<file path="config.mk">
export PLATFORM = asap7
export DESIGN_NAME = cve2_imem_responder
export DESIGN_NICKNAME = d
export VERILOG_FILES = /design/src/rtl/cve2_imem_pkg.sv /design/src/rtl/cve2_imem_resp_pipe.sv /design/src/rtl/cve2_imem_responder.sv
export SDC_FILE = /design/constraint.sdc
export NUM_CORES = 1
export LEC_CHECK = 0
export CELL_PAD_IN_SITES_DETAIL_PLACEMENT = 0
export CELL_PAD_IN_SITES_GLOBAL_PLACEMENT = 1
export CORE_MARGIN = 2
export CORE_UTILIZATION = 36
export CORNER = BC
export CTS_CLUSTER_SIZE = 25
export DETAILED_ROUTE_END_ITERATION = 6
export DONT_BUFFER_PORTS = 1
export GPL_TIMING_DRIVEN = 0
export PLACE_DENSITY = 0.82
export SYNTH_ARGS = -nofsm -noshare
export SYNTH_HDL_FRONTEND = slang
export SYNTH_SLANG_ARGS = --single-unit
</file>
<file path="constraint.sdc">
# times in ps, capacitances in fF
create_clock -name clk_i -period 200 [get_ports clk_i]
set_input_delay 40 -clock clk_i [delete_from_list [all_inputs] [get_ports clk_i]]
set_output_delay 40 -clock clk_i [all_outputs]
set_load 10 [all_outputs]
</file>
<file path="src/rtl/cve2_imem_pkg.sv">
// Shared types and address-window helpers for the instruction memory responder.
// The window test masks the byte offset so fetches are always word aligned.
package cve2_imem_pkg;

    typedef enum logic {
        GntIdle,
        GntWait
    } gnt_state_e;

    typedef struct packed {
        logic        valid;
        logic        err;
        logic [31:0] rdata;
    } imem_entry_t;

    function automatic logic [31:0] win_offset(input logic [31:0] addr,
                                               input logic [31:0] base);
        return (addr & 32'hFFFF_FFFC) - base;
    endfunction

    // Unsigned wrap-around subtraction makes addresses below the base fall out of range.
    function automatic logic in_window(input logic [31:0] addr,
                                       input logic [31:0] base,
                                       input int unsigned words);
        return win_offset(addr, base) < (words * 4);
    endfunction

endpackage

</file>
<file path="src/rtl/cve2_imem_resp_pipe.sv">
// Fixed-latency response pipeline: each stage carries {valid, err}; stage 1 takes
// its data straight from the SRAM output, later stages register it.
module cve2_imem_resp_pipe
    import cve2_imem_pkg::*;
#(
    parameter int unsigned RvalidLat = 1
) (
    input  logic        clk_i,
    input  logic        rst_ni,
    input  logic        in_valid_i,
    input  logic        in_err_i,
    input  logic [31:0] mem_rdata_i,
    output imem_entry_t rsp_o
);

    logic [RvalidLat-1:0] stage_vld;
    logic [RvalidLat-1:0] stage_err;
    logic [31:0]          stage_rdata [RvalidLat];

    for (genvar i = 0; i < RvalidLat; i++) begin : g_stage
        logic v_q, e_q;
        logic v_d, e_d;

        if (i == 0) begin : g_first
            assign v_d            = in_valid_i;
            assign e_d            = in_err_i;
            assign stage_rdata[0] = e_q ? '0 : mem_rdata_i;
        end else begin : g_later
            logic [31:0] d_q;
            assign v_d = stage_vld[i-1];
            assign e_d = stage_err[i-1];
            always_ff @(posedge clk_i) begin
                d_q <= stage_rdata[i-1];
            end
            assign stage_rdata[i] = d_q;
        end

        always_ff @(posedge clk_i or negedge rst_ni) begin
            if (!rst_ni) begin
                v_q <= 1'b0;
                e_q <= 1'b0;
            end else begin
                v_q <= v_d;
                e_q <= e_d;
            end
        end

        assign stage_vld[i] = v_q;
        assign stage_err[i] = e_q;
    end

    always_comb begin
        rsp_o.valid = stage_vld[RvalidLat-1];
        rsp_o.err   = stage_vld[RvalidLat-1] & stage_err[RvalidLat-1];
        rsp_o.rdata = stage_vld[RvalidLat-1] ? stage_rdata[RvalidLat-1] : '0;
    end

endmodule

</file>
<file path="src/rtl/cve2_imem_responder.sv">
// Instruction-fetch responder: grant FSM with programmable wait states, outstanding
// tracking, and a fixed-latency response pipeline in front of a synchronous SRAM.
module cve2_imem_responder
    import cve2_imem_pkg::*;
#(
    parameter logic [31:0] MemBase        = 32'h0000_0000,
    parameter int unsigned MemWords       = 1024,
    parameter int unsigned RvalidLat      = 1,
    parameter int unsigned MaxOutstanding = 2
) (
    input  logic                        clk_i,
    input  logic                        rst_ni,
    input  logic                        instr_req_i,
    input  logic [31:0]                 instr_addr_i,
    output logic                        instr_gnt_o,
    output logic                        instr_rvalid_o,
    output logic [31:0]                 instr_rdata_o,
    output logic                        instr_err_o,
    input  logic [1:0]                  gnt_wait_i,
    output logic                        mem_req_o,
    output logic [$clog2(MemWords)-1:0] mem_addr_o,
    input  logic [31:0]                 mem_rdata_i,
    output logic                        busy_o
);

    localparam int unsigned AddrW = $clog2(MemWords);
    localparam int unsigned OutW  = $clog2(MaxOutstanding + 1);
    localparam logic [OutW-1:0] MaxOut = OutW'(MaxOutstanding);

    gnt_state_e      state_q, state_d;
    logic [1:0]      wait_cnt_q;
    logic [OutW-1:0] out_cnt_q;
    logic            gnt;
    logic            in_range;
    logic            rvalid;
    imem_entry_t     rsp;

    assign in_range = in_window(instr_addr_i, MemBase, MemWords);
    assign rvalid   = rsp.valid;
    // A response retiring this cycle frees a slot for a same-cycle grant.
    assign gnt      = instr_req_i & (wait_cnt_q >= gnt_wait_i)
                    & ((out_cnt_q < MaxOut) | rvalid);

    always_comb begin
        state_d = state_q;
        unique case (state_q)
            GntIdle: if (instr_req_i && !gnt) state_d = GntWait;
            GntWait: if (gnt) state_d = GntIdle;
            default: state_d = GntIdle;
        endcase
    end

    always_ff @(posedge clk_i or negedge rst_ni) begin
        if (!rst_ni) begin
            state_q    <= GntIdle;
            wait_cnt_q <= '0;
            out_cnt_q  <= '0;
        end else begin
            state_q <= state_d;
            if (gnt) begin
                wait_cnt_q <= '0;
            end else if (instr_req_i && wait_cnt_q != 2'd3) begin
                wait_cnt_q <= wait_cnt_q + 2'd1;
            end
            unique case ({gnt, rvalid})
                2'b10:   out_cnt_q <= out_cnt_q + 1'b1;
                2'b01:   out_cnt_q <= out_cnt_q - 1'b1;
                default: out_cnt_q <= out_cnt_q;
            endcase
        end
    end

    always_comb begin
        instr_gnt_o    = gnt;
        mem_req_o      = gnt & in_range;
        mem_addr_o     = AddrW'(win_offset(instr_addr_i, MemBase) >> 2);
        instr_rvalid_o = rsp.valid;
        instr_err_o    = rsp.err;
        instr_rdata_o  = rsp.rdata;
        busy_o         = instr_req_i | (out_cnt_q != '0);
    end

    cve2_imem_resp_pipe #(
        .RvalidLat(RvalidLat)
    ) u_resp_pipe (
        .clk_i      (clk_i),
        .rst_ni     (rst_ni),
        .in_valid_i (gnt),
        .in_err_i   (~in_range),
        .mem_rdata_i(mem_rdata_i),
        .rsp_o      (rsp)
    );

    a_req_held_in_wait: assert property (
        @(posedge clk_i) disable iff (!rst_ni) (state_q == GntWait) |-> instr_req_i);

    a_out_bounded: assert property (
        @(posedge clk_i) disable iff (!rst_ni) out_cnt_q <= MaxOut);

endmodule

</file>
<file path="asap7_excerpts/config.mk">
# From asap7/config.mk (excerpt)
# A value set with ?= is a default, which the design's own settings replace.
export DONT_USE_CELLS          = *x1p*_ASAP7* *xp*_ASAP7*
export DONT_USE_CELLS          += SDF* ICG*
export IO_PLACER_H             ?= M4
export IO_PLACER_V             ?= M5
export MIN_ROUTING_LAYER       ?= M2
export MIN_CLK_ROUTING_LAYER   ?= M4
export MAX_ROUTING_LAYER       ?= M7
</file>
<file path="asap7_excerpts/tech.lef">
# From asap7/lef/asap7_tech_1x_201209.lef (excerpt)
LAYER M2
  TYPE ROUTING ;
  DIRECTION HORIZONTAL ;
  WIDTH 0.018 ;
  PITCH 0.045 0.036 ;
END M2
LAYER M3
  TYPE ROUTING ;
  DIRECTION VERTICAL ;
  PITCH 0.036 ;
  WIDTH 0.018 ;
END M3
LAYER M4
  TYPE ROUTING ;
  DIRECTION HORIZONTAL ;
  PITCH 0.048 ;
  WIDTH 0.024 ;
END M4
LAYER M5
  TYPE ROUTING ;
  DIRECTION VERTICAL ;
  PITCH 0.048 ;
  WIDTH 0.024 ;
END M5
LAYER M6
  TYPE ROUTING ;
  DIRECTION HORIZONTAL ;
  PITCH 0.064 ;
  WIDTH 0.032 ;
END M6
LAYER M7
  TYPE ROUTING ;
  DIRECTION VERTICAL ;
  PITCH 0.064 ;
  WIDTH 0.032 ;
  TYPE ROUTING ;
  DIRECTION VERTICAL ;
END M7
# From asap7/lef/asap7sc7p5t_28_R_1x_220121a.lef (excerpt)
SITE asap7sc7p5t
  CLASS CORE ;
  SIZE 0.054 BY 0.270 ;
END asap7sc7p5t
</file>
<file path="asap7_excerpts/setRC.tcl">
# From asap7/setRC.tcl (excerpt)
# Resistance in kohm and capacitance in fF, per um of wire. Final timing uses extracted values instead.
set_layer_rc -layer M2 -resistance 4.62311E-02 -capacitance 1.84542E-01
set_layer_rc -layer M3 -resistance 3.63251E-02 -capacitance 1.53955E-01
set_layer_rc -layer M4 -resistance 2.03083E-02 -capacitance 1.89434E-01
set_layer_rc -layer M5 -resistance 1.93005E-02 -capacitance 1.71593E-01
set_layer_rc -layer M6 -resistance 1.18619E-02 -capacitance 1.76146E-01
set_layer_rc -layer M7 -resistance 1.25311E-02 -capacitance 1.47030E-01
set_wire_rc -signal -resistance 3.23151E-02 -capacitance 1.73323E-01
set_wire_rc -clock -resistance 5.13971E-02 -capacitance 1.44549E-01
</file>
<file path="asap7_excerpts/cells.lib">
/* Parts of the Liberty data used for synthesis and timing (excerpt, values as in the source).
   Cells: for some kinds of gate, the type with the most instances after synthesis of the first run.
   It also covers part of the worst setup path after layout of the first run. Delay tables are given
   for some arcs of that path. The other tables are samples, cut to their first index points. Units
   and nominal conditions, the same in each file, are given once. Other cells, attributes and tables
   are omitted. */
/* asap7/lib/NLDM/asap7sc7p5t_INVBUF_RVT_FF_nldm_220122.lib.gz */
library (asap7sc7p5t_INVBUF_RVT_FF_nldm_211120) {
  delay_model : table_lookup;
  capacitive_load_unit (1,ff);
  leakage_power_unit : "1pW";
  time_unit : "1ps";
  voltage_unit : "1V";
  nom_temperature : 0;
  nom_voltage : 0.77;
  operating_conditions (PVT_0P77V_0C) {
    process : 1;
    temperature : 0;
    voltage : 0.77;
  }
  lu_table_template (delay_template_7x7_x1) {
    variable_1 : input_net_transition;
    variable_2 : total_output_net_capacitance;
  }
  cell (BUFx2_ASAP7_75t_R) {
    area : 0.0729;
    leakage_power () {
      value : 86.9786;
    }
    pin (Y) {
      direction : output;
      function : "A";
      max_capacitance : 92.16;
    }
    pin (A) {
      direction : input;
      capacitance : 0.577042;
      rise_capacitance : 0.577042;
      fall_capacitance : 0.576706;
    }
  }
  cell (BUFx4f_ASAP7_75t_R) {
    area : 0.11664;
    pin (Y) {
      direction : output;
      function : "A";
      max_capacitance : 184.32;
      timing () {
        related_pin : "A";
        timing_sense : positive_unate;
        timing_type : combinational;
        cell_rise (delay_template_7x7_x1) {
          index_1 ("5, 10, 20, 40, 80, 160, 320");
          index_2 ("2.88, 5.76, 11.52, 23.04, 46.08, 92.16, 184.32");
          values ( \
            "12.3425, 14.6753, 18.7598, 26.5801, 41.9685, 72.6494, 133.942", \
            "13.8758, 16.171, 20.2855, 28.1012, 43.4944, 74.1824, 135.469", \
            "16.5135, 18.815, 22.9114, 30.6994, 46.1162, 76.8044, 138.095", \
            "20.0382, 22.4149, 26.6022, 34.4183, 49.7349, 80.5234, 141.855", \
            "24.6329, 27.1057, 31.3138, 39.1636, 54.6129, 85.3131, 146.661", \
            "30.3348, 32.9988, 37.4095, 45.1597, 60.6023, 91.2461, 152.452", \
            "36.7901, 39.8875, 44.6606, 52.694, 67.7352, 98.6292, 159.502" \
          );
        }
      }
    }
    pin (A) {
      direction : input;
      capacitance : 1.08995;
      rise_capacitance : 1.08995;
      fall_capacitance : 1.08939;
    }
  }
  cell (INVx1_ASAP7_75t_R) {
    area : 0.04374;
    leakage_power () {
      value : 32.6162;
    }
    pin (Y) {
      direction : output;
      function : "!A";
      max_capacitance : 46.08;
    }
    pin (A) {
      direction : input;
      capacitance : 0.683716;
      rise_capacitance : 0.683678;
      fall_capacitance : 0.683716;
    }
  }
  cell (INVx2_ASAP7_75t_R) {
    area : 0.05832;
    pin (Y) {
      direction : output;
      function : "!A";
      max_capacitance : 92.16;
      timing () {
        related_pin : "A";
        timing_sense : negative_unate;
        timing_type : combinational;
        cell_rise (delay_template_7x7_x1) {
          index_1 ("5, 10, 20, 40, 80, 160, 320");
          index_2 ("1.44, 2.88, 5.76, 11.52, 23.04, 46.08, 92.16");
          values ( \
            "4.89116, 6.83512, 10.7036, 18.2808, 33.4802, 63.7118, 124.294", \
            "6.27745, 8.52927, 12.3304, 19.9639, 35.1223, 65.3697, 125.889", \
            "8.25895, 11.2629, 15.8389, 23.4689, 38.5453, 68.7406, 129.233", \
            "10.978, 14.9511, 21.1601, 30.3434, 45.7047, 75.9444, 136.188", \
            "14.7425, 20.1642, 28.4331, 40.8575, 59.4439, 89.9515, 150.031", \
            "20.3441, 27.3995, 38.5863, 55.3843, 80.322, 117.479, 178.268", \
            "28.7247, 38.2065, 52.6754, 75.2637, 109.333, 159.068, 234.122" \
          );
        }
      }
    }
    pin (A) {
      direction : input;
      capacitance : 1.32045;
      rise_capacitance : 1.31949;
      fall_capacitance : 1.32045;
    }
  }
}
/* asap7/lib/NLDM/asap7sc7p5t_SIMPLE_RVT_FF_nldm_211120.lib.gz */
library (asap7sc7p5t_SIMPLE_RVT_FF_nldm_250407) {
  power_lut_template (power_template_7x7) {
    variable_1 : input_transition_time;
    variable_2 : total_output_net_capacitance;
  }
  cell (AND3x1_ASAP7_75t_R) {
    area : 0.08748;
    cell_leakage_power : 64.4823;
    leakage_power () {
      value : 64.4823;
    }
    pin (Y) {
      direction : output;
      function : "(A * B * C)";
      max_capacitance : 46.08;
      internal_power () {
        related_pin : "C";
        rise_power (power_template_7x7) {
          index_1 ("5, 10");
          index_2 ("0.72, 1.44");
          values ( \
            "0.362125, 0.371959", \
            "0.351447, 0.361175" \
          );
        }
      }
    }
    pin (A) {
      direction : input;
      capacitance : 0.653322;
      rise_capacitance : 0.652422;
      fall_capacitance : 0.653322;
    }
    pin (B) {
      direction : input;
      capacitance : 0.612447;
      rise_capacitance : 0.612447;
      fall_capacitance : 0.601276;
    }
    pin (C) {
      direction : input;
      capacitance : 0.645417;
      rise_capacitance : 0.645417;
      fall_capacitance : 0.633478;
    }
  }
}
/* asap7/lib/NLDM/asap7sc7p5t_SEQ_RVT_FF_nldm_220123.lib */
library (asap7sc7p5t_SEQ_RVT_FF_nldm_220123) {
  cell (DFFASRHQNx1_ASAP7_75t_R) {
    area : 0.37908;
    leakage_power () {
      value : 190.671;
    }
    pin (QN) {
      direction : output;
      function : "IQN";
      max_capacitance : 46.08;
    }
    pin (CLK) {
      direction : input;
      capacitance : 0.503152;
      rise_capacitance : 0.503152;
      fall_capacitance : 0.502958;
    }
    pin (D) {
      direction : input;
      capacitance : 0.623429;
      rise_capacitance : 0.623429;
      fall_capacitance : 0.620511;
    }
    pin (RESETN) {
      direction : input;
      capacitance : 0.802909;
      rise_capacitance : 0.802909;
      fall_capacitance : 0.800303;
    }
    pin (SETN) {
      direction : input;
      capacitance : 1.16446;
      rise_capacitance : 1.16211;
      fall_capacitance : 1.16446;
    }
    ff (IQN,IQNN) {
      clear : "!SETN";
      clocked_on : "CLK";
      next_state : "!D";
      preset : "!RESETN";
    }
  }
}
</file>
Yosys cells after proc, flatten, opt, wreduce, memory -nomap -nowiden
Index checks and enable logic that the tools add are counted.

$add $sub $neg: 3. Reductions and logical operators: 4. Eq/ne operators: 3. Bitwise gates (word level): 7. $lt $le $gt $ge: 3. Multiplexer cells: 5.

Operator list (count): two-way mux 32 bit (2); less-than comparator 32 x 13 -> 1 bit (second input constant) (1); nonzero test 2 bit (3); adder 2 x 1 -> 2 bit (second input constant) (2); AND 1 bit (4); two-way mux 2 bit (2); case mux 2 bit (2 select lines) (1); == test 2 x 1 -> 1 bit (second input constant) (1); == test 2 bit (second input constant) (1); >= comparator 2 bit (1); less-than comparator 2 bit (second input constant) (1); inequality test 2 bit (second input constant) (1); bitwise OR 1 bit (2); subtractor 2 x 1 -> 2 bit (second input constant) (1); logical AND 1 bit (1); inverter 1 bit (1).

Output and inout bits: 47. Flip-flop bits (word level): 6.

Logic depth before layout (Yosys ltp)
Gate-level depths: netlist of the first run.

Depth after elaboration: 5. Mapped depth: 5. Gate-level depth less buffers: 5.

By module
Synthesis of the first run repeated with hierarchy kept, for this count alone.

Cells, all modules: 88. Area, all modules: 10.191 µm².

Modules (own cells, without submodules): cve2_imem_responder (sequential area each 1.516 µm², area each 5.103 µm², times used 1, cells each 44); cve2_imem_resp_pipe (sequential area each 0.758 µm², area each 5.088 µm², times used 1, cells each 44).

Worst setup path before layout of the first run
Ideal clock, no wire load.

Path kind: reg2out. Start: reg u_resp_pipe.g_stage[0].v_q. End: out instr_rdata_o[22]. Arrival time: 162.2 ps. Slack: -2.2 ps. Stages on the path, launching flop included: 4. Data required time: 160.0 ps. Cells stage by stage: DFFASRHQNx1 > INVx1 > BUFx2 > AND3x1.

Longest elaborated chain between the ends: 1.

Ends and longest elaborated chain: start: declaration (RTL line cve2_imem_resp_pipe.sv:21) `logic v_q, e_q;`; start signal: assignment (RTL line cve2_imem_resp_pipe.sv:43) `v_q <= v_d;`; two-way mux 32 bit (RTL line cve2_imem_resp_pipe.sv:55) `rsp_o.rdata = stage_vld[RvalidLat-1] ? stage_rdata[RvalidLat-1] : '0;`; end: declaration (RTL line cve2_imem_responder.sv:17) `output logic [31:0] instr_rdata_o,`.

Every way passes these cells.

Worst setup path in the final report of the first run
Start: reg u_resp_pipe.g_stage[0].v_q. End: out instr_rdata_o[25].

The elaborated chain is that of the path after synthesis.

Use of the excerpt's cells after synthesis of the first run
Cells by type: AND3x1 (count 32, area 2.799 µm²); BUFx2 (count 16, area 1.166 µm²); DFFASRHQNx1 (count 6, area 2.274 µm²); INVx1 (count 6, area 0.262 µm²); INVx2 (count 1, area 0.058 µm²); types not in the excerpt (14) (count 24, area 2.639 µm²); total (count 85, area 9.200 µm²).

Slew, load and delay along the final worst setup path of the first run
With extracted wires. A load is pins plus wire; the timer also models wire resistance, so a delay can differ from the table's value at that load.

Path kind: reg2out. Launch clock arrival: 25.9 ps.

Arc by arc: DFFASRHQNx1 (pins CLK to QN, edge in and out rise to fall, input wire delay 0.0 ps, input slew 8.6 ps, fanout 2, output load 2.47 fF, cell delay 46.0 ps, arrival at the output 71.9 ps); INVx2 (pins A to Y, edge in and out fall to rise, input wire delay 0.3 ps, input slew 25.2 ps, fanout 7, output load 5.49 fF, cell delay 16.5 ps, arrival at the output 88.6 ps); BUFx4f (pins A to Y, edge in and out rise to rise, input wire delay 0.3 ps, input slew 22.2 ps, fanout 10, output load 17.27 fF, cell delay 25.7 ps, arrival at the output 114.7 ps); AND3x2 (pins C to Y, edge in and out rise to rise, input wire delay 2.3 ps, input slew 32.2 ps, fanout 1, output load 10.68 fF, cell delay 38.2 ps, arrival at the output 155.2 ps).

Arrival time: 156.9 ps. Data required time: 160.0 ps. Slack: 3.1 ps.

==> results of run 1 <==
-- metal layers --
layer | global-route usage [%] | wire, um | share of wire [%] | vias up
M1 | - | - | - | 306
M2 | 10.7 | 124 | 31 | 390
M3 | 7.59 | 126 | 31 | 133
M4 | 6.57 | 111 | 27 | 37
M5 | 3.56 | 42 | 10 | 0
M6 | 0 | 0 | 0 | 0
M7 | 0 | 0 | 0 | -
-- path summary, 6_finish.rpt --
kind	cells after the start	slack, ps	to	from
hold / removal	1	9	u_resp_pipe.g_stage[0].v_q	rst_ni
setup reg to reg	5	31	out_cnt_q[1]	u_resp_pipe.g_stage[0].v_q
min in group clk_i	1	23	wait_cnt_q[0]	instr_req_i
setup / recovery	3	3	instr_rdata_o[25]	u_resp_pipe.g_stage[0].v_q
hold reg to reg	3	66	wait_cnt_q[1]	wait_cnt_q[1]
max in group asynchronous	1	180	wait_cnt_q[0]	rst_ni
-- critical path, stage by stage, from the launching register on --
cell	delay (ps)
DFFASRHQNx1	46
INVx2	17
BUFx4f	26
AND3x2	38
-- placed cells by master, fill, tap and decap left out, drive strengths merged --
master	netlist	routed
NOR2	2	2
DFFASRHQN	6	6
OA21	1	1
OA211	1	1
OR5	2	2
AO31	1	1
AO21	5	5
AO221	1	1
XNOR2	2	2
INV	7	7
OR3	4	4
OR4	3	3
BUF	16	21
TIEHI	1	6
AND3	32	32
AND2	1	1
-- sequential cells by signal, summed over array words and instances (netlist names) --
name	cells
wait_cnt_q	2
u_resp_pipe.g_stage.e_q	1
out_cnt_q	2
u_resp_pipe.g_stage.v_q	1
-- layout make-up --
cell class,count,area share [%]
clock buffer,3,1.91
timing repair buffer,2,1.40
buffer,16,10.6
sequential,6,19.9
inverter,7,3.06
multi-input combinational,55,51.7
tap,36,9.17
tie,6,2.29
-- repair_timing --
| item | in CTS | in global routing |
|---|---|---|
| setup buffers | 1 | 0 |
| gates resized for setup | 31 | 3 |
| endpoints found under the setup margin | 32 | 10 |
| endpoints found under the hold margin | 6 | 0 |
| hold buffers | 1 | 0 |
-- where the power goes --
part	total [mW]	switching [mW]	internal (mW)
clock	0.0347	0.0148	0.0199
sequential	0.0856	0.0151	0.0705
combinational	0.183	0.111	0.0715
-- metrics by stage --
step | worst slack (ps) | util [%] | cells | hold WS, ps | instance area (sq um)
after floorplan | -2.23 | - | 90 | 23.1 | 9.42
after global placement | -14.8 | 43.4 | 126 | 23.3 | 10.5
after detailed placement | -15.1 | 43.4 | 126 | 23.3 | 10.5
after CTS | 0.0445 | 46.8 | 131 | 9.36 | 11.3
after global routing | 0.0580 | 47.4 | 131 | 8.85 | 11.4
final | 3.05 | 47.4 | 131 | 9.41 | 11.4
-- logic make-up (layout without fill, tap and decap cells) --
group | after synthesis | in the layout
simple gates | 44 | 44
buf+inv | 23 | 28
compound gates | 9 | 9
flops | 6 | 6
xor+xnor | 2 | 2
other cells | 1 | 6
==> results.tsv, run 1 <==
metric	value	unit
status	complete, no violations	
clock sink count	6	
Post-synth top flop	DFFASRHQNx1	
post-synthesis xor/xnor area fraction	3.49	%
Clock Tree Buf Depth	2	
total CTS buffers	3	
fillers	140	
TritonCTS clock tree	built	
crit path capture type	output port	
Leak	6.08	nW
diodes inserted	0	
Syn-to-layout area delta	24.4	%
WL final	405	um
Slew @ Worst Pin	70.1	ps
initial DRC count	16	
Initial Utilization	38.1	%
Post-DRT Antenna Nets	0	
#FFs+latches synth	6	
die area	82.0	sq um
DP HPWL	374	um
first-pass GRT wire length	557	um
count leader, synth	AND3x1	
share of layout cells above drive strength 1	64.2	%
final sum of negative setup slack	0	ps
Max rail drop VDD	6700	uV
crit path kind	reg2out	
final count of negative-setup-slack endpoints	0	
DRC	0	
P per Cell Area	26500	mW/mm^2
nets	166	
H-Tree Depth	1	
fin crit period	197	ps
vias in the first global route	859	
asr flop ratio synth	100	%
compound-gate portion of the synthesized area	11.4	%
Setup crit start kind	register	
Seq/Total Area, Yosys	24.7	%
Clk Latency, worst-skew pair	26	ps
Register Area	2.27	sq um
Netlist cell types	19	
RSZ-0062 raised after global routing	no	
GRT Total Usage	5.60	%
Slew Limit Fails	0	
clock skew	1.02	ps
CP required	160	ps
Final Power	0.303	mW
I/O pin count	116	
synthesized area per cell	0.108	sq um
grt total ovfl	0	
Synth Warn #	1	
Cell Rows	18	
multi-input logic area	5.92	sq um
Post-Synthesis Cells	85	
synthesized area	9.20	sq um
main combinational cell family by area after synthesis	simple AND/OR/NAND/NOR gates	
Max Cap Violations	0	
vias per std cell	6.61	
via count	866	
fmax	5.08	GHz
simple-gate share of the synthesized area	43.7	%
TritonRoute pass-1 iters	4	
hold crit path type	in2async	
CORE AREA	24.1	sq um
Area contributors post-synth	AND3x1 30%, DFFASRHQNx1 25%, BUFx2 13%	
Root Buffer	BUFx2	
die width	9.06	um
crit share post-route	98.5	%
post-synth top area share	30.4	%
clk slew on worst S/H paths	9	ps
Synth area leader	AND3x1	
drt wl/cell	3.09	um
Hold Violations, Final	0	
Port Buf Inserts	0	
post-synthesis adder-cell area fraction	0	%
Worst slew margin	78.1	%
die extent in y	9.06	um
most frequent cells after synthesis	32 x AND3x1, 16 x BUFx2, 6 x DFFASRHQNx1, 6 x INVx1, 5 x AO21x1	
Crit Path Max Fanout	10	
largest net degree at the start of global routing	11	
RePlAce Congestion	0.523	
Worst EP arrival	157	ps
(Power assumes the default switching activity.)
==> inputs of run 2 (changes only) <==
--- a/constraint.sdc
+++ b/constraint.sdc
@@ -3,3 +3,3 @@
 set_input_delay 40 -clock clk_i [delete_from_list [all_inputs] [get_ports clk_i]]
 set_output_delay 40 -clock clk_i [all_outputs]
-set_load 10 [all_outputs]
+set_load 2 [all_outputs]
==> run 2 against run 1 <==
Net effect: register-to-register slack improved by 8 ps; worst setup slack better by 12 ps; non-clock buffer count did not move; first-iteration DRC count fell by 50%; worst hold slack improved by 0.14 ps; via count shrank 1.5%; critical path depth unchanged; global-route usage decreased by 0.21 points; clock-buffer cell count did not move; sequential cell count stayed put; routed wire length fell by 1.2%; largest cell class unchanged.
==> results.tsv, run 2 (synthesis results as in run 1) <==
metric	value	unit	change
Clk Latency, worst-skew pair	26	ps	about the same
die extent in y	9.06	um	unchanged
CP peak stage delay	49	ps	+4 ps
grt total ovfl	0		unchanged
first-pass GRT wire length	537	um	-3.6%
WL final	400	um	-1.2%
clock skew	0.951	ps	-0.0708 ps
total CTS buffers	3		unchanged
cell-internal power	0.159	mW	-1.5%
TritonRoute pass-1 iters	2		-2
Syn-to-layout area delta	18.1	%	
die area	82.0	sq um	unchanged
clk slew on worst S/H paths	9	ps	about the same
die width	9.06	um	unchanged
placed inst area	10.5	sq um	unchanged
Crit Path Max Fanout	5		-5
Leak	5.35	nW	-12%
commonest non-fill, non-tap cell in the layout	AND3x1		
Clock Tree Buf Depth	2		unchanged
CP Cell Sequence	AO21x1, AO221x2, INVx2		
I/O pin count	116		unchanged
crit share post-route	92.3	%	-6.2 points
hold crit path type	in2async		
most frequent cells in the layout	32 x AND3x1, 20 x BUFx2, 6 x DFFASRHQNx1, 6 x TIEHIx1		
fin crit period	185	ps	-12.4 ps
clock sink count	6		unchanged
Hold Violations, Final	0		unchanged
status	complete, no violations		
initial DRC count	8		-8
crit path capture type	output port		
Worst slew margin	88.5	%	+10 points
Root Buffer	BUFx2		
Slew Limit Fails	0		unchanged
CORE AREA	24.1	sq um	unchanged
diodes inserted	0		unchanged
Slew @ Worst Pin	36.7	ps	-33.4 ps
Port Buf Inserts	0		unchanged
fin area	10.9	sq um	-5.1%
nets	166		unchanged
crit path kind	reg2out		
top flop regs	out_cnt_q (2), wait_cnt_q (2)		
Post-DRT Antenna Nets	0		unchanged
P per Cell Area	24200	mW/mm^2	-8.6%
Sw Pwr	0.103	mW	-27%
H-Tree Depth	1		unchanged
Logic pwr share	54.2	%	-6.1 points
DRC	0		unchanged
CP required	160	ps	about the same
GRT Total Usage	5.39	%	-0.21 points
Setup crit start kind	register		
via count	853		-1.5%
Cell Rows	18		unchanged
CP max stage cell	DFFASRHQNx1		
fmax	5.42	GHz	+6.7%
vias in the first global route	851		-0.93%
sequential share of power	32.6	%	+4.3 points
largest net degree at the start of global routing	11		unchanged
final sum of negative setup slack	0	ps	unchanged
TritonCTS clock tree	built		
share of layout cells above drive strength 1	33.7	%	-31 points
final count of negative-setup-slack endpoints	0		unchanged
Initial Utilization	38.1	%	unchanged
Net Sw Frac	39.3	%	-7.3 points
Worst EP arrival	145	ps	-12 ps
vias per std cell	6.51		-1.5%
Max rail drop VDD	5860	uV	-13%
DP HPWL	374	um	unchanged
RSZ-0062 raised after global routing	no		
drt wl/cell	3.05	um	-1.2%
RePlAce Congestion	0.523		unchanged
Clock Power Share	13.2	%	+1.8 points
Max Cap Violations	0		unchanged
==> run 2: through the flow <==
| step | cells | hold WS, ps | total power, mW | util [%] | worst slack (ps) |
|---|---|---|---|---|---|
| after CTS | 131 | 9.36 | 0.264 | 45.0 | 15.1 |
| after global routing | 131 | 8.85 | 0.273 | 45.0 | 10.2 |
| after detailed placement | 126 | 23.3 | 0.223 | 43.4 | 19.9 |
| final | 131 | 9.55 | 0.263 | 45.0 | 15.4 |
| after global placement | 126 | 23.3 | 0.220 | 43.4 | 20.2 |
| after floorplan | 90 | 23.1 | 0.211 | - | 26.6 |
==> run 2: path summary, 6_finish.rpt <==
path | startpoint | slack [ps] | end | cells past startpoint
max in group asynchronous | rst_ni | 180 | u_resp_pipe.g_stage[0].e_q | 1
min | rst_ni | 10 | u_resp_pipe.g_stage[0].v_q | 1
min reg2reg | wait_cnt_q[1] | 65 | wait_cnt_q[1] | 3
min in group clk_i | instr_req_i | 24 | wait_cnt_q[0] | 1
max reg2reg | u_resp_pipe.g_stage[0].v_q | 39 | out_cnt_q[1] | 5
max | wait_cnt_q[0] | 15 | instr_gnt_o | 3
==> run 2: worst max-delay path: cells and delay by family, from the launching register on <==
family,cells,cell delay [ps]
flops,1,49
compound gates,2,53
buf+inv,1,15
==> run 2: power by group through the flow <==
stage                     Combinational, mW  Sequential [mW]  Clock [mW]
final                                 0.142           0.0856      0.0347
after global routing                  0.150           0.0864      0.0367
after CTS                             0.143           0.0856      0.0354
after detailed placement              0.134           0.0890           0
after global placement                0.132           0.0885           0
after floorplan                       0.124           0.0872           0
==> run 2: area by class of cell <==
class / instances / area, sq um
sequential: 6 / 2.27
timing repair buffer: 2 / 0.160
inverter: 7 / 0.335
fill: 129 / 13.3
tie: 6 / 0.262
clock buffer: 3 / 0.219
buffer: 16 / 1.17
tap: 36 / 1.05
multi-input combinational: 55 / 5.39
==> run 2: what timing repair did <==
item                                    CTS  global route
hold endpoints to repair                  6             0
endpoints found under the setup margin   29             0
setup buffers                             1             0
hold buffers                              1             0
resized for setup                         1             0
==> run 2: routing by layer <==
layer	global-route usage, %	wire length (um)
M2	9.80	124
M3	8.05	132
M4	6.78	113
M5	2.58	29
M6	0	0
M7	0	0
==> inputs of run 3 (changes only) <==
ABC_AREA = 1   (was unset)
CORE_UTILIZATION = 39   (was 36)
CTS_BUF_LIST = BUFx8_ASAP7_75t_R   (was unset)
PLACE_DENSITY = 0.86   (was 0.82)
==> run 3 against run 2 <==
Net effect: the flow now finishes with violations (negative setup slack); clock-buffer cell count unchanged; routed wire length increased by 1.3%; final cell count is 11% higher.
==> results.tsv, run 3 <==
metric	value	unit	change
status	complete, but fails checks		
failing checks	negative setup slack		
clock skew	0.411	ps	-0.540 ps
commonest non-fill, non-tap cell in the layout	AND3x1		
TritonCTS clock tree	built		
asr flop ratio synth	100	%	unchanged
DRC	0		unchanged
Post-DRT Antenna Nets	0		unchanged
hold_ws	7.32	ps	-2.23 ps
most frequent cells after synthesis	33 x AND3x1, 16 x BUFx2, 8 x INVx1		
Post-Synthesis Cells	95		+12%
via count	929		+8.9%
Area contributors post-synth	AND3x1 28%, DFFASRHQNx1 22%, BUFx2 11%		
synthesized area per cell	0.107	sq um	-0.74%
Clock Power Share	21.3	%	+8.1 points
most frequent cells in the layout	33 x AND3x1, 17 x BUFx2, 7 x INVx1		
top flop regs	out_cnt_q (2), wait_cnt_q (2)		
Netlist cell types	16		-3
hold crit path type	in2async		
first-pass GRT wire length	547	um	+1.9%
I/O pin count	116		unchanged
#FFs+latches synth	6		unchanged
cell-internal power	0.246	mW	+54%
Sw Pwr	0.151	mW	+46%
Logic pwr share	54.4	%	+0.2 points
Max Cap Violations	0		unchanged
clk slew on worst S/H paths	7	ps	-2 ps
Slew @ Worst Pin	53.0	ps	+16.3 ps
Crit Path Max Fanout	5		unchanged
H-Tree Depth	1		unchanged
Post-synth top flop	DFFASRHQNx1		
initial DRC count	2		-6
nets	181		+9.0%
Setup crit start kind	register		
drt wl/cell	2.77	um	-9.2%
Net Sw Frac	38.0	%	-1.3 points
Leak	6.76	nW	+26%
CORE AREA	24.4	sq um	+1.1%
CP required	160	ps	about the same
Worst Slack Setup Final	-0.827	ps	-16.3 ps
Seq/Total Area, Yosys	22.3	%	-2.4 points
Root Buffer	BUFx8		
P per Cell Area	31200	mW/mm^2	+29%
Synth area leader	AND3x1		
Clock Tree Buf Depth	2		unchanged
fin area	12.7	sq um	+17%
share of layout cells above drive strength 1	30.0	%	-3.7 points
Synth Warn #	1		unchanged
Cell Rows	18		unchanged
Final Core Density	52.2	%	+7.2 points
diodes inserted	0		unchanged
vias in the first global route	951		+12%
die extent in y	9.12	um	+0.66%
fmax	4.98	GHz	-8.1%
TritonRoute pass-1 iters	2		unchanged
total CTS buffers	3		unchanged
Clk Latency, worst-skew pair	31	ps	+5 ps
Hold Violations, Final	0		unchanged
WL final	405	um	+1.3%
Worst EP arrival	161	ps	+16 ps
count leader, synth	AND3x1		
clock sink count	6		unchanged
final count of negative-setup-slack endpoints	1		+1
fin crit period	201	ps	+16.3 ps
GRT Total Usage	5.34	%	-0.043 points
Syn-to-layout area delta	24.7	%	
vias per std cell	6.36		-2.3%
Initial Utilization	41.8	%	+3.7 points
placed inst area	11.5	sq um	+9.6%
Max rail drop VDD	9000	uV	+54%
RSZ-0062 raised after global routing	yes		
DP HPWL	381	um	+1.8%
Slew Limit Fails	0		unchanged
synthesized area	10.2	sq um	+11%
Port Buf Inserts	0		unchanged
crit share post-route	100	%	+8.1 points
die width	9.12	um	+0.66%
grt total ovfl	0		unchanged
crit path capture type	output port		
sequential share of power	24.2	%	-8.4 points
Worst slew margin	83.4	%	-5.1 points
largest net degree at the start of global routing	11		unchanged
die area	83.1	sq um	+1.3%
post-synth top area share	28.3	%	-2.1 points
crit path kind	reg2out		
RePlAce Congestion	0.529		+1.2%
[run 3: worst paths after layout]
check	startpoint	endpoint	slack [ps]	cells past startpoint
max	wait_cnt_q[1]	mem_req_o	-0.8	5
min	rst_ni	wait_cnt_q[0]	7	1
max reg2reg	wait_cnt_q[1]	out_cnt_q[0]	36	5
min reg2reg	out_cnt_q[0]	out_cnt_q[0]	49	1
max in group asynchronous	rst_ni	u_resp_pipe.g_stage[0].e_q	185	1
min in group clk_i	instr_req_i	wait_cnt_q[0]	18	1
[run 3: final cells by class]
class / instances / area, sq um
inverters: 9 / 0.437
well taps: 36 / 1.05
flip-flops and latches: 6 / 2.27
plain buffers: 16 / 1.17
fillers: 127 / 11.7
multi-input cells: 63 / 6.36
clock buffers: 3 / 0.525
tie cells: 6 / 0.262
repair buffers: 7 / 0.656
[run 3: cell families (layout without fill, tap and decap cells)]
kind of cell              count (synthesis)  count (layout)  share of synthesized area, %
and+or+nand+nor                          52              52                          47.3
buffers and inverters                    25              35                          15.6
AOI/OAI and AO/OA                         7               7                          7.86
DFF                                       6               6                          22.3
xor gates and xnor gates                  4               4                          6.57
other                                     1               6                         0.429
[run 3: worst max-delay path: stages, from the launching register on]
cell and delay, ps:
DFFASRHQNx1 48, NAND2x1 18, NAND2x1 9, AOI21x1 27, INVx2 15, NOR2x2 11
[run 3: power groups by stage]
stage	combinational [mW]	sequential [mW]	clock (mW)
finish	0.216	0.0963	0.0847
global route	0.226	0.0977	0.0877
CTS	0.215	0.0966	0.0856
detailed placement	0.177	0.104	0
global placement	0.174	0.104	0
floorplan	0.165	0.102	0
[run 3: layer usage]
layer / up-vias / wire length, um / GRT usage [%]
M1: 332 / - / -
M2: 403 / 105 / 8.27
M3: 127 / 150 / 9.58
M4: 67 / 80 / 4.81
M5: 0 / 68 / 4.05
M6: 0 / 0 / 0
M7: - / 0 / 0
[run 3: what timing repair did]
action / 4_1_cts / 5_1_grt
hold buffers: 1 / 0
setup buffers: 5 / 1
setup endpoints to repair: 30 / 1
resized for setup: 2 / 0
pin swaps: 2 / 2
endpoints found under the hold margin: 6 / 0
[run 3: per-stage QoR]
stage | setup slack (ps) | TNS, ps | instances | power, mW
floorplan | 19.4 | 0 | 100 | 0.267
CTS | -1.94 | -1.94 | 145 | 0.397
global route | -6.41 | -6.41 | 146 | 0.412
global placement | 8.00 | 0 | 136 | 0.278
detailed placement | 6.87 | 0 | 136 | 0.281
finish | -0.827 | -0.827 | 146 | 0.397
